File: src/rtl/uart_mem_loader.sv
// Boot loader: receives SYNC, LEN, data, SUM over 8N1 UART and writes data to memory from address 0.
// States: IDLE wait sync | GET_LEN length byte | DATA write bytes | GET_SUM checksum | DONE pulse done
module uart_mem_loader #(
  parameter int          CLKS_PER_BIT   = 234,
  parameter int          WORD_SIZE      = 8,
  parameter int          ADDRESS_SIZE   = 8,
  parameter int          TIMEOUT_CYCLES = 2700000,
  parameter logic [7:0]  SYNC_BYTE      = 8'hA5
) (
  input  logic                    clk,
  input  logic                    rst,
  input  logic                    uart_rx,
  output logic [ADDRESS_SIZE-1:0] mem_addr,
  output logic [WORD_SIZE-1:0]    mem_w_data,
  output logic                    mem_w_en,
  output logic                    cpu_hold,
  output logic                    done,
  output logic                    err
);
  localparam int BTW = $clog2(CLKS_PER_BIT + 1);
  localparam int TOW = $clog2(TIMEOUT_CYCLES + 1);
  localparam logic [BTW-1:0] FULL_LD = BTW'(CLKS_PER_BIT - 1);
  localparam logic [BTW-1:0] HALF_LD = BTW'(CLKS_PER_BIT / 2 - 1);
  localparam logic [TOW-1:0] TO_LD   = TOW'(TIMEOUT_CYCLES - 1);

  typedef enum logic [1:0] {RX_IDLE, RX_START, RX_DATA, RX_STOP} rx_state_t;
  typedef enum logic [2:0] {IDLE, GET_LEN, DATA, GET_SUM, DONE} ld_state_t;

  rx_state_t rx_state, rx_nxt;
  ld_state_t ld_state, ld_nxt;

  logic rx_s1, rx_s2, rx_d, fall;
  logic [BTW-1:0] bit_tmr;
  logic [2:0] bit_cnt;
  logic [WORD_SIZE-1:0] rx_byte;
  logic rx_valid, rx_ferr;
  logic load_half, load_full, shift, rx_good, rx_bad;

  logic [TOW-1:0] to_cnt;
  logic [WORD_SIZE-1:0] cnt, sum;
  logic [ADDRESS_SIZE-1:0] addr;
  logic accept_sync, take_len, take_data, finish_ok, fail, abort;

  assign fall = rx_d & ~rx_s2;

  always_comb begin
    rx_nxt    = rx_state;
    load_half = 1'b0;
    load_full = 1'b0;
    shift     = 1'b0;
    rx_good   = 1'b0;
    rx_bad    = 1'b0;
    case (rx_state)
      RX_IDLE:  if (fall) begin rx_nxt = RX_START; load_half = 1'b1; end
      RX_START: if (bit_tmr == '0) begin
                  if (rx_s2) rx_nxt = RX_IDLE;
                  else begin rx_nxt = RX_DATA; load_full = 1'b1; end
                end
      RX_DATA:  if (bit_tmr == '0) begin
                  shift     = 1'b1;
                  load_full = 1'b1;
                  if (bit_cnt == 3'd7) rx_nxt = RX_STOP;
                end
      RX_STOP:  if (bit_tmr == '0) begin
                  rx_nxt  = RX_IDLE;
                  rx_good = rx_s2;
                  rx_bad  = ~rx_s2;
                end
      default:  rx_nxt = RX_IDLE;
    endcase
  end

  always_ff @(posedge clk or posedge rst) begin
    if (rst) begin
      rx_s1    <= 1'b1;
      rx_s2    <= 1'b1;
      rx_d     <= 1'b1;
      rx_state <= RX_IDLE;
      bit_tmr  <= '0;
      bit_cnt  <= '0;
      rx_byte  <= '0;
      rx_valid <= 1'b0;
      rx_ferr  <= 1'b0;
    end else begin
      rx_s1    <= uart_rx;
      rx_s2    <= rx_s1;
      rx_d     <= rx_s2;
      rx_state <= rx_nxt;
      rx_valid <= rx_good;
      rx_ferr  <= rx_bad;
      if (load_half)            bit_tmr <= HALF_LD;
      else if (load_full)       bit_tmr <= FULL_LD;
      else if (bit_tmr != '0)   bit_tmr <= bit_tmr - 1'b1;
      if (rx_state == RX_IDLE)  bit_cnt <= '0;
      else if (shift)           bit_cnt <= bit_cnt + 1'b1;
      if (shift)                rx_byte <= {rx_s2, rx_byte[WORD_SIZE-1:1]};
    end
  end

  // Abort only while a frame is open; DONE is a single cleanup cycle.
  always_comb begin
    ld_nxt      = ld_state;
    accept_sync = 1'b0;
    take_len    = 1'b0;
    take_data   = 1'b0;
    finish_ok   = 1'b0;
    fail        = 1'b0;
    abort       = (ld_state inside {GET_LEN, DATA, GET_SUM}) && (rx_ferr || to_cnt == '0);
    if (abort) begin
      fail   = 1'b1;
      ld_nxt = IDLE;
    end else begin
      case (ld_state)
        IDLE:    if (rx_valid && rx_byte == SYNC_BYTE) begin
                   accept_sync = 1'b1;
                   ld_nxt      = GET_LEN;
                 end
        GET_LEN: if (rx_valid) begin
                   take_len = 1'b1;
                   ld_nxt   = (rx_byte == '0) ? GET_SUM : DATA;
                 end
        DATA:    if (rx_valid) begin
                   take_data = 1'b1;
                   if (cnt == WORD_SIZE'(1)) ld_nxt = GET_SUM;
                 end
        GET_SUM: if (rx_valid) begin
                   if (rx_byte == sum) begin finish_ok = 1'b1; ld_nxt = DONE; end
                   else begin fail = 1'b1; ld_nxt = IDLE; end
                 end
        DONE:    ld_nxt = IDLE;
        default: ld_nxt = IDLE;
      endcase
    end
  end

  always_ff @(posedge clk or posedge rst) begin
    if (rst) begin
      ld_state   <= IDLE;
      to_cnt     <= '0;
      cnt        <= '0;
      sum        <= '0;
      addr       <= '0;
      mem_addr   <= '0;
      mem_w_data <= '0;
      mem_w_en   <= 1'b0;
      cpu_hold   <= 1'b0;
      done       <= 1'b0;
      err        <= 1'b0;
    end else begin
      ld_state <= ld_nxt;
      mem_w_en <= 1'b0;
      done     <= 1'b0;
      if (fall || accept_sync)                    to_cnt <= TO_LD;
      else if (ld_state != IDLE && to_cnt != '0)  to_cnt <= to_cnt - 1'b1;
      if (accept_sync) begin
        cpu_hold <= 1'b1;
        err      <= 1'b0;
      end
      if (take_len) begin
        cnt  <= rx_byte;
        addr <= '0;
        sum  <= '0;
      end
      if (take_data) begin
        mem_w_en   <= (addr != '1);
        mem_addr   <= addr;
        mem_w_data <= rx_byte;
        sum        <= sum + rx_byte;
        addr       <= addr + 1'b1;
        cnt        <= cnt - 1'b1;
      end
      if (finish_ok) begin
        done     <= 1'b1;
        cpu_hold <= 1'b0;
      end
      if (fail) begin
        err      <= 1'b1;
        cpu_hold <= 1'b0;
      end
    end
  end
endmodule

File: config.mk
export PLATFORM = ihp-sg13g2
export DESIGN_NAME = uart_mem_loader
export DESIGN_NICKNAME = d
export VERILOG_FILES = /design/src/rtl/uart_mem_loader.sv
export SDC_FILE = /design/constraint.sdc
export NUM_CORES = 1
export LEC_CHECK = 0
export BUFFER_PORTS_ARGS = -buffer_cell sg13g2_buf_4
export CAP_MARGIN = 10
export CORE_ASPECT_RATIO = 0.6
export CORE_MARGIN = 25
export CORE_UTILIZATION = 44
export DETAILED_ROUTE_END_ITERATION = 6
export GPL_TIMING_DRIVEN = 0
export SYNTH_ARGS = -nofsm -noshare
export SYNTH_HDL_FRONTEND = slang
export SYNTH_SLANG_ARGS = --single-unit
File: constraint.sdc
create_clock -name clk -period 3.7 [get_ports clk]
set_input_delay 0.185 -clock clk [delete_from_list [all_inputs] [get_ports clk]]
set_output_delay 0.185 -clock clk [all_outputs]
set_load 0.05 [all_outputs]
==> run_results.csv, run 1 <==
group,metric,value,unit
outcome,status,"complete, but fails checks",
outcome,violations,"fanout limit",
detailed_routing,dr.first_iter.drc_count,280,
place,placed_area,9633,um2
global_routing,overflow,0,
clock_network,clk_pin_slew_worst_paths,0.03,ns
detailed_routing,avgRoutedWirePerCell,27.20,um
place,gp_congestion,0.4679,
place,io_buffers,22,
detailed_routing,firstDrtPassIters,4,
global_routing,grt_max_degree,17,
clock_network,root_buffer,"buf_8",
detailed_routing,ant_nets,0,
clock_network,clk_latency,0.30,ns
power,p_sw,0.3891,mW
critical_path,crit_path_max_fanout,8,
clock_network,cts_hold_repair.buffers,1,
power,seqPwrFrac,58.1,%
sta,rsz0062_at_grt,"no",
power,cell_internal_pwr,2.127,mW
critical_path,endpoint_kind,"flop",
cells_and_area,drive_above_1_share,10.56,%
sta,finalWorstSetupSlack,1.619,ns
cells_and_area,nets,610,
power,ir_drop,3.787,mV
yosys,synth_ff_type,"dfrbpq_1",
yosys,synth_top_area_share,51.58,%
die,die_area,37800,um2
power,p_sw_share,15.46,%
power,power.leakage,636.4,nW
yosys,ys_warn_count,1,
power,powerDensity,241.9,nW/um2
clock_network,cts.sinks,95,
clock_network,cts_resized,0,
cells_and_area,final_cell_area,10400,um2
cells_and_area,fin_cells,606,
die,fp.dieH,160.9,um
yosys,yosysTopAreaCell,"dfrbpq_1",
yosys,yosys-top-cells-count,"dfrbpq_1, o21ai_1, nand2_1, nor2_1, nor3_1",
sta,post-route-period-util,56.25,%
detailed_routing,drc,0,
sta,period_minus_slack,2.081,ns
critical_path,startpoint_type,"flop",
power,p_comb_share,3.9,%
critical_path,path_class,"flop to flop",
global_routing,grt_pass1_vias,4200,
sta,hold_violations,0,
sta,tightestPinTransition,0.3438,ns
yosys,yosysSeqAreaShare,51.58,%
detailed_routing,wl,16490,um
detailed_routing,avgViaCountPerCell,6.427,
clock_network,postCtsSetupBuffers,0,
sta,drv_fanout,1,
yosys,yosysUniqueCellTypes,32,
global_routing,grt_pass1_wl,26600,um
cells_and_area,area_growth,15.30,%
sta,timing.fmax,480.5,MHz
power,clock_power_share,38.0,%
yosys,syn_nets,528,
clock_network,numCtsBuffers,17,
place,dp_hpwl,12770,um
yosys,synth_seq_cells,95,
sta,finalMaxSlewViolations,0,
yosys,synthMostInstantiatedCell,"dfrbpq_1",
yosys,syn_area,9023,um2
clock_network,cts_buffer_depth,2,
power,power,2.517,mW
global_routing,antenna_found_initial,0,
clock_network,cts_max_level,4,
cells_and_area,n_antenna_cell,0,
yosys,syn_avg_cell_area,17.19,um2
die,pin_count,23,
global_routing,track_usage,6.088,%
critical_path,worstPathArrival,2.25,ns
sta,setup_tns,0,ns
sta,slew_headroom,86.29,%
clock_network,cts_tree,"built",
detailed_routing,vias,3895,
critical_path,worst-endpoint-required,3.87,ns
sta,setup_viol,0,
place,pre_cts_slack,1.624,ns
sta,finalClockSkew,0.005529,ns
die,coreArea,19510,um2
die,tap-cell-count,0,
die,die_w,234.9,um
job,maxCapViolCount,0,
place,dp.cells,587,
die,num_rows,28,
min_path,hold_class,"flop to flop",
die,initial_utilization,46.25,%
yosys,netlist_instances,525,
yosys,netlist_top_cells_area,"dfrbpq_1, o21ai_1, mux2_1",
-- logic make-up (layout without fill, tap and decap cells) --
kind of cell | count (synthesis) | after routing | share of synthesized area, %
AO/OA/AOI/OAI | 107 | 107 | 11.60
buffers and inverters | 55 | 136 | 6.033
XOR/XNOR | 29 | 29 | 4.665
multiplexers | 22 | 22 | 4.484
AND/OR/NAND/NOR | 217 | 217 | 21.64
flip-flops | 95 | 95 | 51.58
-- path summary, 6_finish.rpt --
path	startpoint	endpoint	cells after the start	slack (ns)
max	to_cnt[0]	sum[0]	11	1.62
min	rx_s1	rx_s2	0	0.19
max reg2reg	to_cnt[0]	sum[0]	11	1.62
min reg2reg	rx_s1	rx_s2	0	0.19
max in group asynchronous	rst	mem_w_en	5	2.91
min in group asynchronous	rst	rx_s2	4	0.41
-- per-layer routing --
metal   global-route usage [%]  vias to the layer above  routed length (um)
Metal1                       -                     2044                   -
Metal2                   12.36                     1802                7471
Metal3                   11.93                       46                8786
Metal4                 0.03459                        3                 156
Metal5                       0                        -                  72
-- per-stage QoR --
step | util (%) | hold WS (ns)
after floorplan | - | 0.1836
after global placement | 47.89 | 0.1841
after detailed placement | 49.38 | 0.1845
after CTS | 53.33 | 0.1926
after global routing | 53.33 | 0.1972
final | 53.33 | 0.1922
-- cells in the final DEF (no fill, tap or decap), drive strengths merged --
master	count
or3	5
o21ai	58
mux2	22
nand3	18
xor2	17
nand2	45
nor3	24
dfrbpq	95
or4	2
nor2b	13
nand4	4
a221oi	2
buf	113
or2	6
and3	3
inv	22
a21o	12
and4	6
nor2	43
a22oi	12
dlygate4sd3	1
nand3b	8
nand2b	13
a21oi	23
and2	14
nor4	13
xnor2	12
-- cell type report --
type | count | area, um2
fill | 1070 | 9105
inverter | 21 | 114.3
sequential | 95 | 4654
buffer | 34 | 430.0
timing repair buffer | 63 | 626.0
multi-input combinational | 375 | 3825
clock inverter | 1 | 5.443
clock buffer | 17 | 749.3
-- power by group through the flow --
| stage | logic, mW | registers, mW | clock network, mW |
|---|---|---|---|
| floorplan | 0.0724 | 1.47 | 0 |
| global placement | 0.0856 | 1.48 | 0 |
| detailed placement | 0.0968 | 1.47 | 0 |
| CTS | 0.0987 | 1.46 | 0.968 |
| global route | 0.111 | 1.47 | 1.01 |
| finish | 0.0982 | 1.46 | 0.956 |
-- flip-flops by register name, summed over array words and instances (netlist names), 2 cells and up --
register / cells
addr: 8
bit_cnt: 3
bit_tmr: 8
cnt: 8
ld_state: 3
mem_addr: 8
mem_w_data: 8
rx_byte: 8
rx_state: 2
sum: 8
to_cnt: 22
-- critical path, cell delays in order, from the launching register on --
cell and delay (ns):
dfrbpq_1 0.21, nor4_1 0.33, and4_1 0.28, a21oi_1 0.15
nor2b_1 0.13, nand2_1 0.05, buf_4 0.09, buf_1 0.22
buf_8 0.14, buf_1 0.18, o21ai_1 0.11, o21ai_1 0.05
Power figures use the tool's default switching activity.
==> run 2: changes to the inputs <==
ABC_AREA = 1   (was default)
clock period = 1.81 ns   (was 3.7 ns; I/O delays follow)
==> run_results.csv, run 2 <==
group,metric,value,unit
outcome,status,"complete, but fails checks",
outcome,violations,"fanout limit",
cells_and_area,layout_common_cells,"nand2_1, dfrbpq_1, inv_1",
global_routing,overflow,0,
power,power.leakage,618.5,nW
die,coreArea,19100,um2
power,clock_power_share,37.6,%
power,cell_internal_pwr,4.360,mW
job,maxCapViolCount,0,
critical_path,worst_path_dominant_cell_family,"simple AND/OR/NAND/NOR gates",
yosys,syn_avg_cell_area,16.11,um2
cells_and_area,final_common_cell,"nand2_1",
sta,timing.fmax,591.5,MHz
critical_path,cp_num_buf_inv,7,
die,num_rows,28,
yosys,netlist_instances,538,
cells_and_area,nets,643,
cells_and_area,area_growth,18.93,%
detailed_routing,firstDrtPassIters,4,
detailed_routing,drc,0,
clock_network,clk_pin_slew_worst_paths,0.03,ns
place,gp_congestion,0.4326,
die,pin_count,23,
sta,tightestPinTransition,0.3247,ns
critical_path,path_cells,"nor3_2 -> nand2_2 -> nor2_2 -> nand3_1 -> nor3_2 -> nand3b_1 -> buf_4 -> nand4_1 -> buf_8 -> buf_4 -> buf_8 -> buf_8 -> buf_8 -> buf_8 -> o21ai_1",
power,p_comb_share,4.6,%
min_path,hold_class,"flop to flop",
power,ir_drop,7.253,mV
clock_network,cts_buffer_depth,2,
cells_and_area,largest_reg_flops,22,
detailed_routing,vias,3805,
detailed_routing,dr.first_iter.drc_count,214,
clock_network,cts_tree,"built",
critical_path,path_class,"flop to flop",
yosys,synth_ff_type,"dfrbpq_1",
die,fp.dieH,158.7,um
global_routing,grt_pass1_vias,3975,
power,seqPwrFrac,57.7,%
global_routing,track_usage,5.869,%
die,die_area,36690,um2
yosys,yosys-top-cells-count,"nand2_1, dfrbpq_1, inv_1, o21ai_1, nand3_1",
yosys,ys_warn_count,1,
power,power,5.170,mW
critical_path,critical_path.max_stage_delay,0.19,ns
yosys,yosysUniqueCellTypes,34,
detailed_routing,avgRoutedWirePerCell,24.36,um
yosys,yosysTopAreaCell,"dfrbpq_1",
yosys,synth_top_area_share,53.71,%
critical_path,worstPathArrival,1.87,ns
yosys,yosysSeqAreaShare,53.71,%
sta,setup_viol,0,
sta,finalMaxSlewViolations,0,
cells_and_area,top_register,"to_cnt",
critical_path,crit_path_max_fanout,8,
place,dp.cells,592,
place,io_buffers,22,
critical_path,startpoint_type,"flop",
power,powerDensity,501.7,nW/um2
yosys,synth_seq_cells,95,
power,p_sw,0.8094,mW
sta,post-route-period-util,93.41,%
die,tap-cell-count,0,
detailed_routing,avgViaCountPerCell,5.955,
global_routing,grt_max_degree,17,
sta,finalClockSkew,0.008829,ns
sta,drv_fanout,1,
sta,slew_headroom,87.05,%
die,initial_utilization,45.36,%
cells_and_area,drive_above_1_share,18.00,%
cells_and_area,n_antenna_cell,0,
critical_path,cp_slowest_cell,"dfrbpq_2",
sta,hold_violations,0,
yosys,synthMostInstantiatedCell,"nand2_1",
sta,period_minus_slack,1.691,ns
clock_network,numCtsBuffers,17,
critical_path,crit_path_frequent_cell,"buf_8",
die,die_w,231.2,um
power,p_sw_share,15.65,%
place,dp_hpwl,11800,um
global_routing,antenna_found_initial,0,
critical_path,worst-endpoint-required,1.99,ns
yosys,syn_nets,541,
yosys,syn_area,8666,um2
clock_network,clk_latency,0.30,ns
detailed_routing,ant_nets,0,
cells_and_area,fin_cells,639,
yosys,netlist_top_cells_area,"dfrbpq_1, nand2_1, o21ai_1",
global_routing,grt_pass1_wl,25070,um
sta,setup_tns,0,ns
clock_network,cts_max_level,4,
critical_path,endpoint_kind,"flop",
clock_network,cts.sinks,95,
detailed_routing,wl,15570,um
sta,holdWs,0.1966,ns
clock_network,root_buffer,"buf_8",
## run 2: cell types whose count changed in the layout (fill, tap and decap cells not counted), moves of 9 or more
| cell | before | now |
|---|---|---|
| and2_1 | 14 | 1 |
| a21o_1 | 12 | 3 |
| nor2_1 | 43 | 23 |
| a22oi_1 | 12 | 3 |
| nand2_1 | 45 | 114 |
| inv_1 | 22 | 64 |
| nor2b_1 | 13 | 2 |
| nor2_2 | 0 | 13 |
| mux2_1 | 19 | 1 |
## run 2: final timing paths
check | from | endpoint | slack [ns] | cells after the start
min in group asynchronous | rst | cnt[5] | 0.29 | 4
min reg2reg | rx_s1 | rx_s2 | 0.20 | 0
min | rx_s1 | rx_s2 | 0.20 | 0
max reg2reg | to_cnt[2] | mem_addr[1] | 0.12 | 15
max in group asynchronous | rst | mem_addr[1] | 0.95 | 6
max | to_cnt[2] | mem_addr[1] | 0.12 | 15
## run 2: area by class of cell
class / count / area [um2]
Clock buffer: 17 / 749.3
Sequential cell: 95 / 4661
Inverter: 72 / 419.1
Clock inverter: 1 / 5.443
Multi-Input combinational cell: 356 / 3302
Fill cell: 1054 / 8796
Buffer: 15 / 303.0
Timing Repair Buffer: 83 / 865.5
## run 2: kinds of logic after synthesis
logic type	count (synthesis)	synth area share, %
AO/OA/AOI/OAI	93	10.17
XOR/XNOR	23	3.853
buffers and inverters	87	8.271
flip-flops	95	53.71
multiplexers	1	0.2094
AND/OR/NAND/NOR	239	23.79
## run 2: metrics by stage
stage / util, % / setup WS, ns / cell area, um2
6_report: 53.95 / 0.1193 / 10310
4_1_cts: 53.50 / 0.004107 / 10220
5_1_grt: 53.95 / -0.008785 / 10310
3_3_place_gp: 47.05 / 0.2113 / 8987
3_5_place_dp: 48.26 / -0.4729 / 9219
2_1_floorplan: - / 0.4166 / 8667
## run 2: repair_timing
item                                   4_1_cts  5_1_grt
setup endpoints to repair                   47       54
endpoints found under the hold margin        1        0
hold buffers                                 1        0
setup buffers                               25        7
pin swaps                                    8       13
resized for setup                           14       20
## run 2: layer usage
metal   vias to the layer above  global-route usage, %  wire [um]
Metal3                       47                  10.44       7441
Metal5                        -                      0          1
Metal1                     2017                      -          -
Metal2                     1739                  13.30       7940
Metal4                        2                      0        182
## run 2: power by group through the flow
stage | logic, mW | clock network [mW] | registers (mW)
floorplan | 0.176 | 0 | 3.00
global placement | 0.216 | 0 | 3.01
detailed placement | 0.230 | 0 | 3.01
CTS | 0.235 | 1.98 | 2.98
global route | 0.268 | 2.06 | 2.99
finish | 0.240 | 1.95 | 2.98
==> run 3: changes to the inputs <==
CTS_CLUSTER_SIZE = 5   (was default)
REMOVE_ABC_BUFFERS = 1   (was default)
==> run_results.csv, run 3 (synthesized netlist as in run 2, its figures left out) <==
group,metric,value,unit
clock_network,cts_max_level,4,
critical_path,crit_path_max_fanout,4,
place,io_buffers,22,
job,maxCapViolCount,0,
sta,drv_fanout,1,
global_routing,grt_max_degree,17,
detailed_routing,avgRoutedWirePerCell,23.61,um
place,gp_congestion,0.4661,
sta,setup_tns,-0.004772,ns
critical_path,critical_path.max_stage_delay,0.19,ns
power,clock_power_share,37.6,%
critical_path,worst-endpoint-required,1.99,ns
outcome,violations,"fanout limit, setup timing",
sta,holdWs,0.1956,ns
power,p_sw,0.7959,mW
cells_and_area,drive_above_1_share,16.09,%
critical_path,reg2regPathDepth,19,
detailed_routing,wl,14970,um
sta,tightestPinTransition,0.3192,ns
global_routing,track_usage,5.479,%
global_routing,antenna_found_initial,0,
sta,finalMaxSlewViolations,0,
die,tap-cell-count,0,
cells_and_area,area_growth,16.37,%
die,pin_count,23,
cells_and_area,nets,638,
clock_network,cts_tree,"built",
cells_and_area,largest_reg_flops,22,
clock_network,numCtsBuffers,17,
power,power,5.156,mW
clock_network,root_buffer,"buf_8",
sta,slew_headroom,87.27,%
global_routing,grt_pass1_vias,3893,
sta,timing.fmax,551.0,MHz
place,placed_area,8972,um2
detailed_routing,vias,3838,
detailed_routing,avgViaCountPerCell,6.054,
clock_network,clk_pin_slew_worst_paths,0.03,ns
outcome,status,"complete, but fails checks",
detailed_routing,dr.first_iter.drc_count,162,
min_path,min_path_cells,0,
sta,post-route-period-util,100.3,%
die,num_rows,28,
sta,setup_viol,1,
critical_path,path_cells,"nor3_2 -> nand2_2 -> buf_1 -> buf_1 -> buf_1 -> buf_1 -> buf_1 -> buf_1 -> buf_1 -> buf_1 -> buf_1 -> buf_1 -> buf_1 -> buf_1 -> buf_1 -> buf_2 -> nor4_2 -> a21o_1 -> a21oi_2",
cells_and_area,n_antenna_cell,0,
critical_path,startpoint_type,"flop",
die,die_area,36690,um2
detailed_routing,drc,0,
clock_network,cts.sinks,95,
detailed_routing,ant_nets,0,
global_routing,overflow,0,
critical_path,cp_num_buf_inv,14,
power,power.leakage,629.8,nW
cells_and_area,final_common_cell,"nand2_1",
critical_path,endpoint_kind,"flop",
power,ir_drop,7.817,mV
power,p_sw_share,15.44,%
sta,finalClockSkew,0.01344,ns
critical_path,worstPathArrival,2.00,ns
clock_network,cts_buffer_depth,2,
cells_and_area,final_cell_area,10080,um2
sta,finalWorstSetupSlack,-0.004772,ns
detailed_routing,firstDrtPassIters,4,
power,powerDensity,511.3,nW/um2
critical_path,cp_slowest_cell,"dfrbpq_2",
die,die_w,231.2,um
global_routing,grt_pass1_wl,24150,um
power,seqPwrFrac,57.9,%
power,cell_internal_pwr,4.359,mW
critical_path,path_depth,19,
power,p_comb_share,4.6,%
die,coreArea,19100,um2
critical_path,path_class,"flop to flop",
cells_and_area,top_register,"to_cnt",
critical_path,worst_path_dominant_cell_family,"buffers and inverters",
critical_path,crit_path_frequent_cell,"buf_1",
die,initial_utilization,45.36,%
place,dp_hpwl,10890,um
cells_and_area,layout_common_cells,"nand2_1, dfrbpq_1, inv_1",
die,fp.dieH,158.7,um
min_path,hold_class,"flop to flop",
clock_network,clk_latency,0.30,ns
sta,hold_violations,0,
sta,period_minus_slack,1.815,ns
-- run 3: layer usage --
metal | routed length [um] | GRT usage (%) | vias up
Metal1 | - | - | 2012
Metal2 | 7592 | 12.98 | 1742
Metal3 | 6952 | 9.297 | 82
Metal4 | 409 | 0 | 2
Metal5 | 16 | 0 | -
-- run 3: area by class of cell --
type                       count  area, um2
fill                        1044       9018
sequential                    95       4659
multi-input combinational    356       3322
timing repair buffer          93      929.0
clock buffer                  17      749.3
inverter                      72      419.1
clock inverter                 1      5.443
-- run 3: worst paths after layout --
path                                start       endpoint  slack [ns]
min in group asynchronous             rst  mem_w_data[1]        0.26
max in group asynchronous             rst         cnt[6]        1.11
worst min-delay path                rx_s1          rx_s2        0.20
worst min register to register      rx_s1          rx_s2        0.20
worst max register to register  to_cnt[2]      to_cnt[8]      -0.005
worst max-delay path            to_cnt[2]      to_cnt[8]      -0.005
-- run 3: metrics by stage --
stage / cells / utilization [%] / setup slack (ns)
floorplan: 523 / - / -0.3579
global placement: 545 / 45.45 / -1.155
detailed placement: 585 / 46.97 / -0.6190
CTS: 617 / 51.75 / 0.0007065
global route: 634 / 52.79 / -0.1579
finish: 634 / 52.79 / -0.004772
-- run 3: repair_timing --
| action | CTS | global route |
|---|---|---|
| hold endpoints to repair | 1 | 0 |
| resized for setup | 17 | 19 |
| gates cloned | 0 | 0 |
| setup buffers | 14 | 22 |
| pin swaps | 4 | 10 |
| endpoints found under the setup margin | 38 | 42 |
| hold buffers | 1 | 0 |
-- run 3: power groups by stage --
stage               logic [mW]  clock network, mW  registers [mW]
finish                   0.235               1.94            2.98
CTS                      0.235               1.97            2.98
global route             0.267               2.05            2.99
floorplan                0.176                  0            3.01
detailed placement       0.228                  0            3.01
global placement         0.213                  0            3.02
